## src/rtl/ob_tbl_sched.sv

```systemverilog
// Order-table request scheduler: arbitrates pop/cancel/push/insert requests
// onto a single table port, tracks occupancy, returns cancel results and
// sequences a head-pop flush.

package ob_pkg;
  typedef logic [31:0] table_t;
  typedef logic [7:0]  uid_t;
endpackage

module ob_tbl_sched #(
  parameter int N       = 16,
  parameter int AGE_MAX = 8
) (
  input  logic                   clk,
  input  logic                   rst_n,
  input  logic                   pop_vld,
  output logic                   pop_rdy,
  input  logic                   push_vld,
  output logic                   push_rdy,
  input  ob_pkg::table_t         push_tbl,
  input  logic                   ins_vld,
  output logic                   ins_rdy,
  input  ob_pkg::table_t         ins_tbl,
  input  logic                   cnl_vld,
  output logic                   cnl_rdy,
  input  ob_pkg::uid_t           cnl_uid,
  output logic                   cnl_rsp_vld,
  input  logic                   cnl_rsp_rdy,
  output logic                   cnl_rsp_hit,
  output ob_pkg::table_t         cnl_rsp_tbl,
  input  logic                   flush,
  output logic                   flush_done,
  output logic                   tbl_head_pop,
  output logic                   tbl_head_push,
  output logic                   tbl_insert,
  output logic                   tbl_cancel,
  output ob_pkg::table_t         tbl_push_tbl,
  output ob_pkg::table_t         tbl_insert_tbl,
  output ob_pkg::uid_t           tbl_cancel_uid,
  input  logic                   tbl_cancel_hit,
  input  ob_pkg::table_t         tbl_cancel_hit_tbl,
  output logic [$clog2(N+1)-1:0] occ_r
);

  localparam int OW = $clog2(N + 1);
  localparam int AW = $clog2(AGE_MAX + 1);
  localparam logic [OW-1:0] OCC_FULL = OW'(N);
  localparam logic [AW-1:0] AGE_SAT  = AW'(AGE_MAX);

  typedef enum logic [1:0] {RUN, CNL_RSP, FLUSH} state_t;

  state_t        state;
  state_t        state_nxt;
  logic [AW-1:0] age;

  logic arb_on, pop_el, cnl_el, add_el, aged;
  logic pop_take, cnl_take, push_take, aged_ins;
  logic pop_ok, cnl_ok, push_ok, ins_ok;
  logic pop_g, cnl_g, push_g, ins_g;
  logic flush_pop;

  // Eligibility and fixed-priority arbitration; each ready is derived from
  // the competing requests only, never from the requester's own valid.
  always_comb begin
    arb_on    = (state == CNL_RSP) || ((state == RUN) && !flush);
    pop_el    = arb_on && (occ_r != '0);
    cnl_el    = arb_on && (state == RUN);
    add_el    = arb_on && (occ_r < OCC_FULL);
    aged      = (age == AGE_SAT);
    pop_take  = pop_vld && pop_el;
    cnl_take  = cnl_vld && cnl_el;
    push_take = push_vld && add_el;
    aged_ins  = aged && ins_vld && add_el;
    pop_ok    = pop_el;
    cnl_ok    = cnl_el && !pop_take;
    push_ok   = add_el && !pop_take && !cnl_take && !aged_ins;
    ins_ok    = add_el && !pop_take && !cnl_take && (aged || !push_take);
    pop_g     = pop_vld && pop_ok;
    cnl_g     = cnl_vld && cnl_ok;
    push_g    = push_vld && push_ok;
    ins_g     = ins_vld && ins_ok;
    flush_pop = (state == FLUSH) && (occ_r != '0);
  end

  // Handshake outputs are forced low while reset is held; the internal
  // grants feeding the registers are left ungated since reset dominates there.
  assign pop_rdy        = rst_n & pop_ok;
  assign cnl_rdy        = rst_n & cnl_ok;
  assign push_rdy       = rst_n & push_ok;
  assign ins_rdy        = rst_n & ins_ok;
  assign tbl_head_pop   = (rst_n & pop_g) | flush_pop;
  assign tbl_cancel     = rst_n & cnl_g;
  assign tbl_head_push  = rst_n & push_g;
  assign tbl_insert     = rst_n & ins_g;
  assign tbl_push_tbl   = push_tbl;
  assign tbl_insert_tbl = ins_tbl;
  assign tbl_cancel_uid = cnl_uid;
  assign flush_done     = (state == FLUSH) && (occ_r == '0);
  assign cnl_rsp_vld    = (state == CNL_RSP);

  // Next-state selection for the run / cancel-response / flush sequencer.
  always_comb begin
    state_nxt = state;
    case (state)
      RUN: begin
        if (flush)      state_nxt = FLUSH;
        else if (cnl_g) state_nxt = CNL_RSP;
      end
      CNL_RSP: begin
        if (cnl_rsp_rdy) state_nxt = flush ? FLUSH : RUN;
      end
      FLUSH: begin
        if (occ_r == '0) state_nxt = RUN;
      end
      default: state_nxt = RUN;
    endcase
  end

  // State register.
  always_ff @(posedge clk or negedge rst_n) begin
    if (!rst_n) state <= RUN;
    else        state <= state_nxt;
  end

  // Occupancy: removals (pop, flush pop, cancel hit) and additions are
  // mutually exclusive because only one table operation happens per cycle.
  always_ff @(posedge clk or negedge rst_n) begin
    if (!rst_n)
      occ_r <= '0;
    else if (pop_g || flush_pop || (cnl_g && tbl_cancel_hit))
      occ_r <= occ_r - OW'(1);
    else if (push_g || ins_g)
      occ_r <= occ_r + OW'(1);
  end

  // Insert starvation counter, saturating at AGE_MAX.
  always_ff @(posedge clk or negedge rst_n) begin
    if (!rst_n)
      age <= '0;
    else if (flush_done || ins_g || !ins_vld)
      age <= '0;
    else if (!aged)
      age <= age + AW'(1);
  end

  // Cancel response capture; held until accepted, zeroed on a miss.
  always_ff @(posedge clk or negedge rst_n) begin
    if (!rst_n) begin
      cnl_rsp_hit <= 1'b0;
      cnl_rsp_tbl <= '0;
    end else if (cnl_g) begin
      cnl_rsp_hit <= tbl_cancel_hit;
      cnl_rsp_tbl <= tbl_cancel_hit ? tbl_cancel_hit_tbl : '0;
    end else if ((state == CNL_RSP) && cnl_rsp_rdy) begin
      cnl_rsp_hit <= 1'b0;
      cnl_rsp_tbl <= '0;
    end
  end

endmodule

```

## config.mk

```make
export PLATFORM = asap7
export DESIGN_NAME = ob_tbl_sched
export DESIGN_NICKNAME = d
export VERILOG_FILES = /design/src/rtl/ob_tbl_sched.sv
export SDC_FILE = /design/constraint.sdc
export NUM_CORES = 1
export LEC_CHECK = 0
export BUFFER_PORTS_ARGS = -buffer_cell BUFx2_ASAP7_75t_R
export CAP_MARGIN = 20
export CORE_UTILIZATION = 37
export CORNER = BC
export CTS_CLUSTER_DIAMETER = 25
export DETAILED_ROUTE_END_ITERATION = 7
export GPL_TIMING_DRIVEN = 0
export PLACE_DENSITY = 0.78
export SLEW_MARGIN = 10
export SYNTH_ARGS = -nofsm -noshare
export SYNTH_HDL_FRONTEND = slang
export SYNTH_SLANG_ARGS = --single-unit
```

## constraint.sdc

```tcl
# times in ps, capacitances in fF
create_clock -name clk -period 280 [get_ports clk]
set_input_delay 56 -clock clk [delete_from_list [all_inputs] [get_ports clk]]
set_output_delay 56 -clock clk [all_outputs]
set_load 10 [all_outputs]
```

==> impl_results.md, run 1 <==
- Final nets: 606
- M2 wire length: ~300 um
- Hold_ws: between 20 and 30 ps
- Vias per inst: about 5.8
- Area growth from synthesis to layout: 49.1%
- Synthesized cell area: about 36 um^2
- Top Ports: approximately 230
- Final Slew Violations: 0
- Synthesized flop and latch total: 44
- Post-route insts no fill: 562
- Final Skew: between 4 and 5 ps
- FMAX: around 3600 MHz
- CTS tree: done
- DP Cell Count: approximately 550
- FF-to-FF Start: occ_r[2]
- DRC viols: 0
- Placement Rows: 36
- Unrepaired setup endpoints after global routing: yes
- Synth Instances: between 200 and 300
- Worst EP arrival: ~220 ps
- Clock-pin slew on the worst setup and hold paths: 29 ps
- I/O Buffers: 160
- Count leader, synth: BUFx2
- Share of Yosys cell area claimed by the top area cell type: a little under half
- FF+latch area: between 15 and 20 um^2
- Clk buf depth: 2
- Worst Setup End Kind: output pin
- Leakage power: roughly 27 nW
- Crit path max fanout: 5
- Hpwl dp: just over 800 um
- Hold-critical path endpoint: cnl_rsp_tbl[18]
- Final hold vios: 0
- Ys flop type: DFFASRHQNx1
- Status: finished, final reports clean
- Power Dens Cells: 30300 mW/mm^2
- Multi-input gate area: between 10 and 15 um^2
- Starting Density: a little under two fifths
- Worst vdd ir: 10.9 mV
- Register area share after synthesis: a little under half
- DRT iter0 DRCs: 82
- Least-Margin Pin Slew: ~170 ps
- DIE HEIGHT: roughly 12 um
- Antenna viol nets, final: 0
- Worst slew margin: approximately 46%
- WL M4: about 180 um
- Vias: between 3000 and 4000
- Data required, critical path: 224 ps
- Share of post-route cells with drive strength above 1: 65.1%
- All-Layer GR Usage: just over 8%
- R2r worst-path depth: 12
- Setup CP Type: reg2out
- Routability-driven placement congestion ratio: approximately 0.54
- CTS sink cnt: 44
- First-pass GRT wire length: about 1500 um
- Core ar.: between 90 and 100 um^2
- Setup tns final: 0 ps
- CTS buffer count: 5
- Synth top area cells: DFFASRHQNx1, BUFx2, AO32x2
- Max-cap violation count: 0
- Vias in the first global route: ~3300
- FILL cells: 535
- DIE WIDTH: roughly 12 um
- Worst r2r dst: occ_r[3]
- Minimum clock period: approximately 280 ps
- Top cell type by total area after synthesis: DFFASRHQNx1
- DIE AREA: 141 um^2
- H-tree Lvls: 2
- Type of origin of the critical path: flip-flop
- Yosys warning count: 1
- Routed WL: 985 um
- Tcrit/Tclk final: 99.4%
- Hold Path Class: in2reg
- Drt pass-1 iters: 2
- Register-to-register setup slack: between 7 and 8 ps
- Distinct cells, synth: 31
- Hold Crit Depth: 2
- Top cells by count, synth: BUFx2, INVx1, DFFASRHQNx1
- Largest net degree at the start of global routing: 52
- Async SR Flop Fraction: 100%
- Grt ovf: 0
- Mapped Avg Cell Area: approximately 0.13 um^2
- Clock Latency Late Sink: 40 ps
- Antenna diodes: 0
- Setup violators final: 0
- Drt wl/cell: about 1.8 um
- Worst Hold Launch: tbl_cancel_hit_tbl[18]
- M3 Routed Length: slightly above 400 um
- Root Buffer Master: BUFx2
==> cells by family (layout without fill, tap and decap cells) <==
family	Yosys count	after routing	synth area share, %
XOR/XNOR	5	5	2.27
flip-flops	44	44	46.3
buffers and inverters	134	310	23.9
other	1	44	0.121
AO/OA/AOI/OAI	47	47	16.0
adder cells (fa/ha/maj)	2	2	1.13
AND/OR/NAND/NOR	38	38	10.2
==> how the worst max path moves through the flow <==
stage                        start       endpoint  slack, ps  cells past startpoint
final                     occ_r[4]  tbl_head_push          2                      7
after global routing      occ_r[4]  tbl_head_push         -4                      7
after CTS                 state[0]       occ_r[3]        0.9                     11
after detailed placement     flush       occ_r[3]        -29                     12
after global placement       flush       occ_r[3]        -26                     12
after floorplan           occ_r[1]       occ_r[3]        0.9                     11
==> power breakdown <==
part           internal [W]  leakage, nW  switching (W)
clock             0.0000265        0.266      0.0000728
combinational      0.000388         22.1       0.000720
sequential         0.000380         4.81      0.0000408
total              0.000795         27.1       0.000833
==> cell type report <==
class,instances,share of cell area [%]
timing repair buffer,170,23.8
clock buffer,5,0.679
buffer,84,12.2
inverter,50,4.29
sequential,44,31.1
multi-input combinational,92,20.3
tap,72,3.91
tie,44,3.58
clock inverter,1,0.136
==> metrics by stage <==
| stage | setup WS, ps | area (um^2) | power, W | util (%) |
|---|---|---|---|---|
| after global placement | -26.1 | 51.8 | 0.00149 | 54.2 |
| after floorplan | 0.921 | 38.0 | 0.00129 | - |
| final | 1.79 | 53.7 | 0.00163 | 56.2 |
| after global routing | -4.04 | 53.7 | 0.00168 | 56.2 |
| after detailed placement | -29.3 | 51.8 | 0.00150 | 54.2 |
| after CTS | 0.879 | 53.3 | 0.00163 | 55.8 |
==> sequential cells by signal, summed over array words and instances (netlist names) <==
register     flops
cnl_rsp_tbl     32
occ_r            5
age              4
state            2
cnl_rsp_hit      1
==> worst max-delay path, cell delays in order (launching register included) <==
cell and delay (ps):
DFFASRHQNx1 48, AND5x1 24, OR4x2 35, BUFx6f 17, AND3x1 12, OA21x2 14, AND2x4 14, BUFx6f 15
==> placed cells by master (no fill, tap or decap), types with 3 or more instances in the layout <==
cell type      n
AND2x2         7
AND3x1        11
AO21x1         4
AO32x1         4
AO32x2        29
BUFx2        237
BUFx3         12
BUFx4f         3
BUFx6f         7
DFFASRHQNx1   44
INVx1         44
INVx2          4
INVx3          3
NOR2x1         3
OA21x2         3
TIEHIx1       44
XNOR2x2        3
==> metal layers <==
metal  share of wire, %  global-route usage [%]  up-vias
M7                    0                       0        -
M6                    0                       0        0
M5                   10                    4.07        0
M4                   18                    5.38      117
M3                   42                    15.3      309
M2                   30                    16.0     1621
M1                    -                       -     1216
==> what timing repair did <==
item / 4_1_cts / 5_1_grt
hold buffers: 0 / 0
setup buffers: 8 / 2
pin swaps: 3 / 2
gates resized for setup: 10 / 9
endpoints found under the setup margin: 8 / 6
(Power assumes the default switching activity.)
==> run 2, diff against run 1 <==
==> config.mk (replaced) <==
export PLATFORM = asap7
export DESIGN_NAME = ob_tbl_sched
export DESIGN_NICKNAME = d
export VERILOG_FILES = /design/src/rtl/ob_tbl_sched.sv
export SDC_FILE = /design/constraint.sdc
export NUM_CORES = 1
export LEC_CHECK = 0
export ABC_AREA = 1
export BUFFER_PORTS_ARGS = -buffer_cell BUFx4_ASAP7_75t_R
export CAP_MARGIN = 20
export CORE_MARGIN = 1.5
export CORE_UTILIZATION = 38
export CORNER = BC
export CTS_CLUSTER_DIAMETER = 25
export DETAILED_ROUTE_END_ITERATION = 7
export GPL_TIMING_DRIVEN = 0
export PLACE_DENSITY = 0.79
export SLEW_MARGIN = 10
export SYNTH_ARGS = -nofsm -noshare
export SYNTH_HDL_FRONTEND = slang
export SYNTH_SLANG_ARGS = --single-unit
==> run 2 against run 1 <==
Compared with the run above: first-iteration DRC count down 54%; clock skew down 1.0 ps; synthesized area up 5.9%; fmax up 1.7%; combinational power up 23%; via count up 1.5%; count of clock-buffer cells in the layout up 2; sequential cell count unchanged; synthesized cell count up 8.1%; sequential share of layout area down 3.8 points; routed wire length up 12%.
==> impl_results.md, run 2 <==
- Status: finished, final reports clean
- Tcrit/Tclk final: 97.7% (-1.6 points)
- Clk buf depth: 2 (unchanged)
- Vias in the first global route: 3341 (+0.42%)
- Max reg flops: 32 (unchanged)
- Largest register by flop count: cnl_rsp_tbl
- Synthesized cell area: 38.1 um^2 (+5.9%)
- FMAX: 3650 MHz (+1.7%)
- DRT iter0 DRCs: 38 (-54%)
- Root Buffer Master: BUFx2
- Starting Density: 39.3% (+1.6 points)
- Clock Latency Late Sink: 40 ps (about the same)
- Ys flop type: DFFASRHQNx1
- Routed WL: 1110 um (+12%)
- Final Skew: 3.69 ps (-1.05 ps)
- DRC viols: 0 (unchanged)
- Async SR Flop Fraction: 100% (unchanged)
- DIE WIDTH: 13.0 um (+9.7%)
- Max-cap violation count: 0 (unchanged)
- H-tree Lvls: 2 (unchanged)
- Crit path max fanout: 4 (-1)
- Share of post-route cells with drive strength above 1: 55.4% (-9.7 points)
- Synthesized flop and latch total: 44 (unchanged)
- Fin util: 63.0% (+6.8 points)
- Worst slew margin: 63.7% (+18 points)
- Vias: 3311 (+1.5%)
- Commonest non-fill, non-tap cell in the layout: BUFx4
- Register-to-register setup slack: 14 ps (+6 ps)
- Largest net degree at the start of global routing: 50 (-3.8%)
- Top Ports: 233 (unchanged)
- Count leader, synth: BUFx2
- R2r worst-path depth: 11 (-1)
- Crit path capture: tbl_head_push
- Commonest cells after routing, fill and taps aside: BUFx4, BUFx2, INVx1
- Final hold vios: 0 (unchanged)
- Final Slew Violations: 0 (unchanged)
- First-pass GRT wire length: 1660 um (+11%)
- All-Layer GR Usage: 7.62% (-0.59 points)
- CTS tree: done
- Hpwl dp: 966 um (+20%)
- Type of origin of the critical path: flip-flop
- Register area share after synthesis: 43.7% (-2.6 points)
- Setup violators final: 0 (unchanged)
- Drt pass-1 iters: 3 (+1)
- Unrepaired setup endpoints after global routing: yes
- Drt wl/cell: 1.86 um (+6.3%)
- Top cells by count, synth: BUFx2, INVx1, DFFASRHQNx1
- Setup CP Type: reg2out
- Leakage power: 32.3 nW (+19%)
- Antenna diodes: 0 (unchanged)
- Share of Yosys cell area claimed by the top area cell type: 43.7% (-2.6 points)
- FILL cells: 540 (+0.93%)
- Worst r2r dst: occ_r[3]
- Critical Path Start: occ_r[3]
- Yosys warning count: 1 (unchanged)
- CTS buffer count: 5 (unchanged)
- Biggest regs: cnl_rsp_tbl x32, occ_r x5, age x4
- Grt ovf: 0 (unchanged)
- Placed cell area: 58.5 um^2 (+13%)
- Minimum clock period: 274 ps (-4.59 ps)
- Clock-pin slew on the worst setup and hold paths: 28 ps (about the same)
- Hold Path Class: in2async
- Placement Rows: 36 (unchanged)
- Design area: 61.2 um^2 (+14%)
- Antenna viol nets, final: 0 (unchanged)
- CTS sink cnt: 44 (unchanged)
- Mapped Avg Cell Area: 0.130 um^2 (-2.0%)
- Worst Setup End Kind: output pin
- DIE HEIGHT: 13.0 um (+9.7%)
- Distinct cells, synth: 28 (-9.7%)
- Routability-driven placement congestion ratio: 0.533 (-1.9%)
- DIE AREA: 169 um^2 (+20%)
- Top cell type by total area after synthesis: DFFASRHQNx1
- Power Dens Cells: 31500 mW/mm^2 (+3.8%)
- Data required, critical path: 224 ps (about the same)
- Area growth from synthesis to layout: 60.4%
- FF-to-FF Start: occ_r[1]
- Final nets: 637 (+5.1%)
- I/O Buffers: 160 (unchanged)
- Least-Margin Pin Slew: 116 ps (-57.3 ps)
- Synth Instances: 293 (+8.1%)
- Vias per inst: 5.57 (-4.0%)
- Setup tns final: 0 ps (unchanged)
- Synth top area cells: DFFASRHQNx1, BUFx2, AO22x1
- Worst vdd ir: 10.3 mV (-5.5%)
- Pwr Total: 0.00192 W (+18%)
- Core ar.: 97.1 um^2 (+1.6%)
- Worst EP arrival: 218 ps (-5 ps)
run 2: changes by cell type in the layout (fill, tap and decap cells not counted), moves of 8 or more:
cell     change
NOR2x1      +12
BUFx2      -153
AO22x1      +30
INVx1        +8
AO32x2      -29
BUFx4      +157
NAND2x1      +9
run 2: what timing repair did:
| action | 4_1_cts | 5_1_grt |
|---|---|---|
| pin swaps | 7 | 8 |
| setup buffers | 10 | 9 |
| gates resized for setup | 5 | 3 |
| endpoints found under the hold margin | 0 | 0 |
| endpoints found under the setup margin | 5 | 6 |
| hold buffers | 0 | 0 |
run 2: cell families after synthesis:
| group | after synthesis | share of synthesized area [%] |
|---|---|---|
| AOI/OAI and AO/OA | 58 | 18.6 |
| buffers and inverters | 135 | 21.9 |
| adders and majority gates | 2 | 1.07 |
| and+or+nand+nor | 50 | 13.3 |
| xor gates and xnor gates | 3 | 1.30 |
| other | 1 | 0.115 |
| DFF | 44 | 43.7 |
run 2: metrics by stage:
stage               setup WS [ps]  hold slack, ps  cells
floorplan                    4.96            39.1    336
global placement            -4.46            45.9    568
detailed placement          -5.62            46.0    568
CTS                         0.543            28.0    585
global route                -2.19            22.7    594
finish                       6.38            21.2    594
run 2: metal layers:
metal,up-vias,global-route usage (%),wire [um],share of wire [%]
M1,1257,-,-,-
M2,1607,14.9,371,34
M3,318,14.0,458,41
M4,129,4.74,158,14
M5,0,4.14,119,11
M6,0,0,0,0
M7,-,0,0,0
run 2: layout make-up:
cell class / count / area (um^2) / area share, %
clock buffers: 7 / 0.671 / 1.10
multi-input cells: 113 / 13.3 / 21.8
repair buffers: 179 / 18.2 / 29.7
plain buffers: 79 / 5.83 / 9.53
flip-flops and latches: 44 / 16.7 / 27.3
well taps: 72 / 2.10 / 3.43
tie cells: 44 / 1.92 / 3.15
inverters: 56 / 2.51 / 4.10
run 2: worst max-delay path, cell delays in order (launching register included):
cell and delay, ps:
DFFASRHQNx1 48, AND2x4 20, INVx2 10, OAI21x1 14
NOR2x1 17, NOR2x2 12, OA21x2 18, AND3x1 19
BUFx6f 17
run 2: worst min path at each step:
stage	from	end	slack [ps]	depth (start not counted)
floorplan	rst_n	age[0]	39	0
global placement	cnl_rsp_tbl[14]	cnl_rsp_tbl[14]	46	2
detailed placement	cnl_rsp_tbl[19]	cnl_rsp_tbl[19]	46	2
CTS	rst_n	cnl_rsp_tbl[13]	28	1
global route	rst_n	cnl_rsp_tbl[17]	23	1
finish	rst_n	cnl_rsp_tbl[13]	21	1
run 2: report_power, final:
group / total [W] / internal [W] / leakage (nW) / switching, W
combinational: 0.00137 / 0.000510 / 27.0 / 0.000860
clock: 0.000126 / 0.0000530 / 0.489 / 0.0000729
sequential: 0.000429 / 0.000385 / 4.76 / 0.0000440
==> run 3, diff against run 2 <==
--- a/config.mk
+++ b/config.mk
@@ -8,13 +8,15 @@
 export ABC_AREA = 1
 export BUFFER_PORTS_ARGS = -buffer_cell BUFx4_ASAP7_75t_R
 export CAP_MARGIN = 20
+export CORE_ASPECT_RATIO = 1.75
 export CORE_MARGIN = 1.5
-export CORE_UTILIZATION = 38
+export CORE_UTILIZATION = 39
 export CORNER = BC
+export CTS_BUF_LIST = BUFx2_ASAP7_75t_R
 export CTS_CLUSTER_DIAMETER = 25
 export DETAILED_ROUTE_END_ITERATION = 7
 export GPL_TIMING_DRIVEN = 0
-export PLACE_DENSITY = 0.79
+export PLACE_DENSITY = 0.8
 export SLEW_MARGIN = 10
 export SYNTH_ARGS = -nofsm -noshare
 export SYNTH_HDL_FRONTEND = slang
==> run 3 against run 2 <==
Compared with the run above: first-iteration DRC count up 42%; clock skew shrank 0.60 ps; die area down 0.60%; count of clock-buffer cells in the layout is 2 lower; the flow now finishes with violations (setup timing).
==> impl_results.md, run 3 (same netlist as run 2, synthesis figures left out) <==
- Setup violators final: 1 (+1)
- Final nets: 636 (-0.16%)
- Least-Margin Pin Slew: 100 ps (-16.3 ps)
- Drt pass-1 iters: 3 (unchanged)
- Tcrit/Tclk final: 101% (+2.9 points)
- Max reg flops: 32 (unchanged)
- Commonest cells after routing, fill and taps aside: BUFx4, BUFx2, INVx1
- Unrepaired setup endpoints after global routing: yes
- Top Ports: 233 (unchanged)
- Failing checks: setup timing
- DIE WIDTH: 10.5 um (-20%)
- Grt ovf: 0 (unchanged)
- Type of origin of the critical path: flip-flop
- Clock-pin slew on the worst setup and hold paths: 30 ps (+2 ps)
- Clk buf depth: 2 (unchanged)
- Status: complete, but fails checks
- Routability-driven placement congestion ratio: 0.529 (-0.71%)
- Hpwl dp: 999 um (+3.4%)
- FMAX: 3550 MHz (-2.9%)
- Final hold vios: 0 (unchanged)
- Hold_ws: 22.3 ps (+1.13 ps)
- Vias: 3276 (-1.1%)
- First-pass GRT wire length: 1770 um (+6.4%)
- CTS sink cnt: 44 (unchanged)
- Drt wl/cell: 1.87 um (+0.11%)
- DRT iter0 DRCs: 54 (+42%)
- Routed WL: 1150 um (+4.2%)
- H-tree Lvls: 2 (unchanged)
- Starting Density: 39.5% (+0.21 points)
- Crit path max fanout: 5 (+1)
- Register-to-register setup slack: 14 ps (about the same)
- Slowest stage delay, CP: 46 ps (-2 ps)
- Data required, critical path: 224 ps (about the same)
- Commonest non-fill, non-tap cell in the layout: BUFx4
- Root Buffer Master: BUFx2
- Minimum clock period: 282 ps (+8.22 ps)
- Leakage power: 32.5 nW (+0.60%)
- DRC viols: 0 (unchanged)
- Largest register by flop count: cnl_rsp_tbl
- Worst EP arrival: 226 ps (+8 ps)
- Critical Path Slowest Stage Cell: DFFASRHQNx1
- DP Cell Count: 592 (+4.2%)
- Power Dens Cells: 30900 mW/mm^2 (-1.7%)
- Worst Setup End Kind: output pin
- All-Layer GR Usage: 8.15% (+0.53 points)
- Final Skew: 3.09 ps (-0.599 ps)
- Antenna viol nets, final: 0 (unchanged)
- Max-cap violation count: 0 (unchanged)
- CTS buffer count: 5 (unchanged)
- Biggest regs: cnl_rsp_tbl x32, occ_r x5, age x4
- Worst slew margin: 68.8% (+5.1 points)
- Area growth from synthesis to layout: 62.4%
- Worst vdd ir: 5.50 mV (-47%)
- CTS tree: done
- Vias per inst: 5.30 (-4.9%)
- DIE HEIGHT: 16.1 um (+24%)
- Vias in the first global route: 3326 (-0.45%)
- Share of post-route cells with drive strength above 1: 55.6% (+0.19 points)
- Fin worst setup slack: -1.84 ps (-8.22 ps)
- Placement Rows: 48 (+33%)
- Largest net degree at the start of global routing: 50 (unchanged)
- Final Slew Violations: 0 (unchanged)
- Core ar.: 96.6 um^2 (-0.54%)
- DIE AREA: 168 um^2 (-0.60%)
- Post-route insts no fill: 618 (+4.0%)
- Antenna diodes: 0 (unchanged)
- Clock Latency Late Sink: 41 ps (about the same)
- Critical path, cell by cell: BUFx6f > INVx2 > AOI21x1 > OAI21x1 > NOR2x1 > NOR2x2 > NAND2x2 > NOR2x2 > AND2x4 > BUFx12f
- Most frequent CP cell: NOR2x2
- I/O Buffers: 160 (unchanged)
- Setup CP Type: reg2out
- Hold Path Class: in2async
==> run 3: changes by cell type in the layout (fill, tap and decap cells not counted), sizes merged <==
cell  change
BUF       -3
INV       +3
==> run 3: final timing paths <==
check                                      startpoint               to  depth (start not counted)
worst max-delay path                         state[1]       tbl_insert                         10
worst min-delay path                            rst_n         occ_r[3]                          1
worst max register to register               state[0]         occ_r[3]                         12
worst min register to register         cnl_rsp_tbl[3]   cnl_rsp_tbl[3]                          2
max in group asynchronous                       rst_n  cnl_rsp_tbl[13]                          1
min in group clk                tbl_cancel_hit_tbl[1]   cnl_rsp_tbl[1]                          2
==> run 3: per-layer routing <==
metal / GRT usage, % / wire length [um]
M7: 0 / 0
M6: 0 / 0
M5: 3.80 / 79
M4: 6.51 / 197
M3: 14.8 / 485
M2: 15.4 / 390
==> run 3: area by class of cell <==
cell class              instances  area [um^2]
flip-flops and latches         44         16.7
fillers                       534         34.6
clock inverters                 3        0.262
tie cells                      44         1.92
repair buffers                178         18.2
well taps                      96         2.80
multi-input cells             113         13.4
plain buffers                  79         5.83
clock buffers                   5        0.365
inverters                      56         2.54
==> run 3: what timing repair did <==
item,in CTS,in global routing
setup buffers,12,6
resized for setup,11,3
hold buffers,0,0
setup endpoints to repair,5,8
pin swaps,9,9
==> run 3: where the power goes <==
group	internal [W]	total [W]	switching (W)
combinational	0.000502	0.00137	0.000869
clock	0.0000323	0.000117	0.0000852
sequential	0.000385	0.000428	0.0000434
total	0.000919	0.00192	0.000997
==> run 3: stage by stage <==
step / setup slack [ps] / setup TNS [ps] / area (um^2) / power (W) / utilization [%]
after floorplan: 4.96 / 0 / 40.1 / 0.00141 / -
after global placement: -5.12 / -5.12 / 59.2 / 0.00174 / 61.3
after detailed placement: -8.30 / -8.30 / 59.2 / 0.00175 / 61.3
after CTS: -0.995 / -0.995 / 61.4 / 0.00191 / 63.5
after global routing: -11.5 / -36.3 / 61.9 / 0.00198 / 64.1
final: -1.84 / -1.84 / 61.9 / 0.00192 / 64.1
==> run 3: worst max-delay path, delay by kind of cell (launching register included) <==
kind,cells,cell delay [ps]
and+or+nand+nor,5,72
DFF,1,46
buffers and inverters,3,38
AOI/OAI and AO/OA,2,23
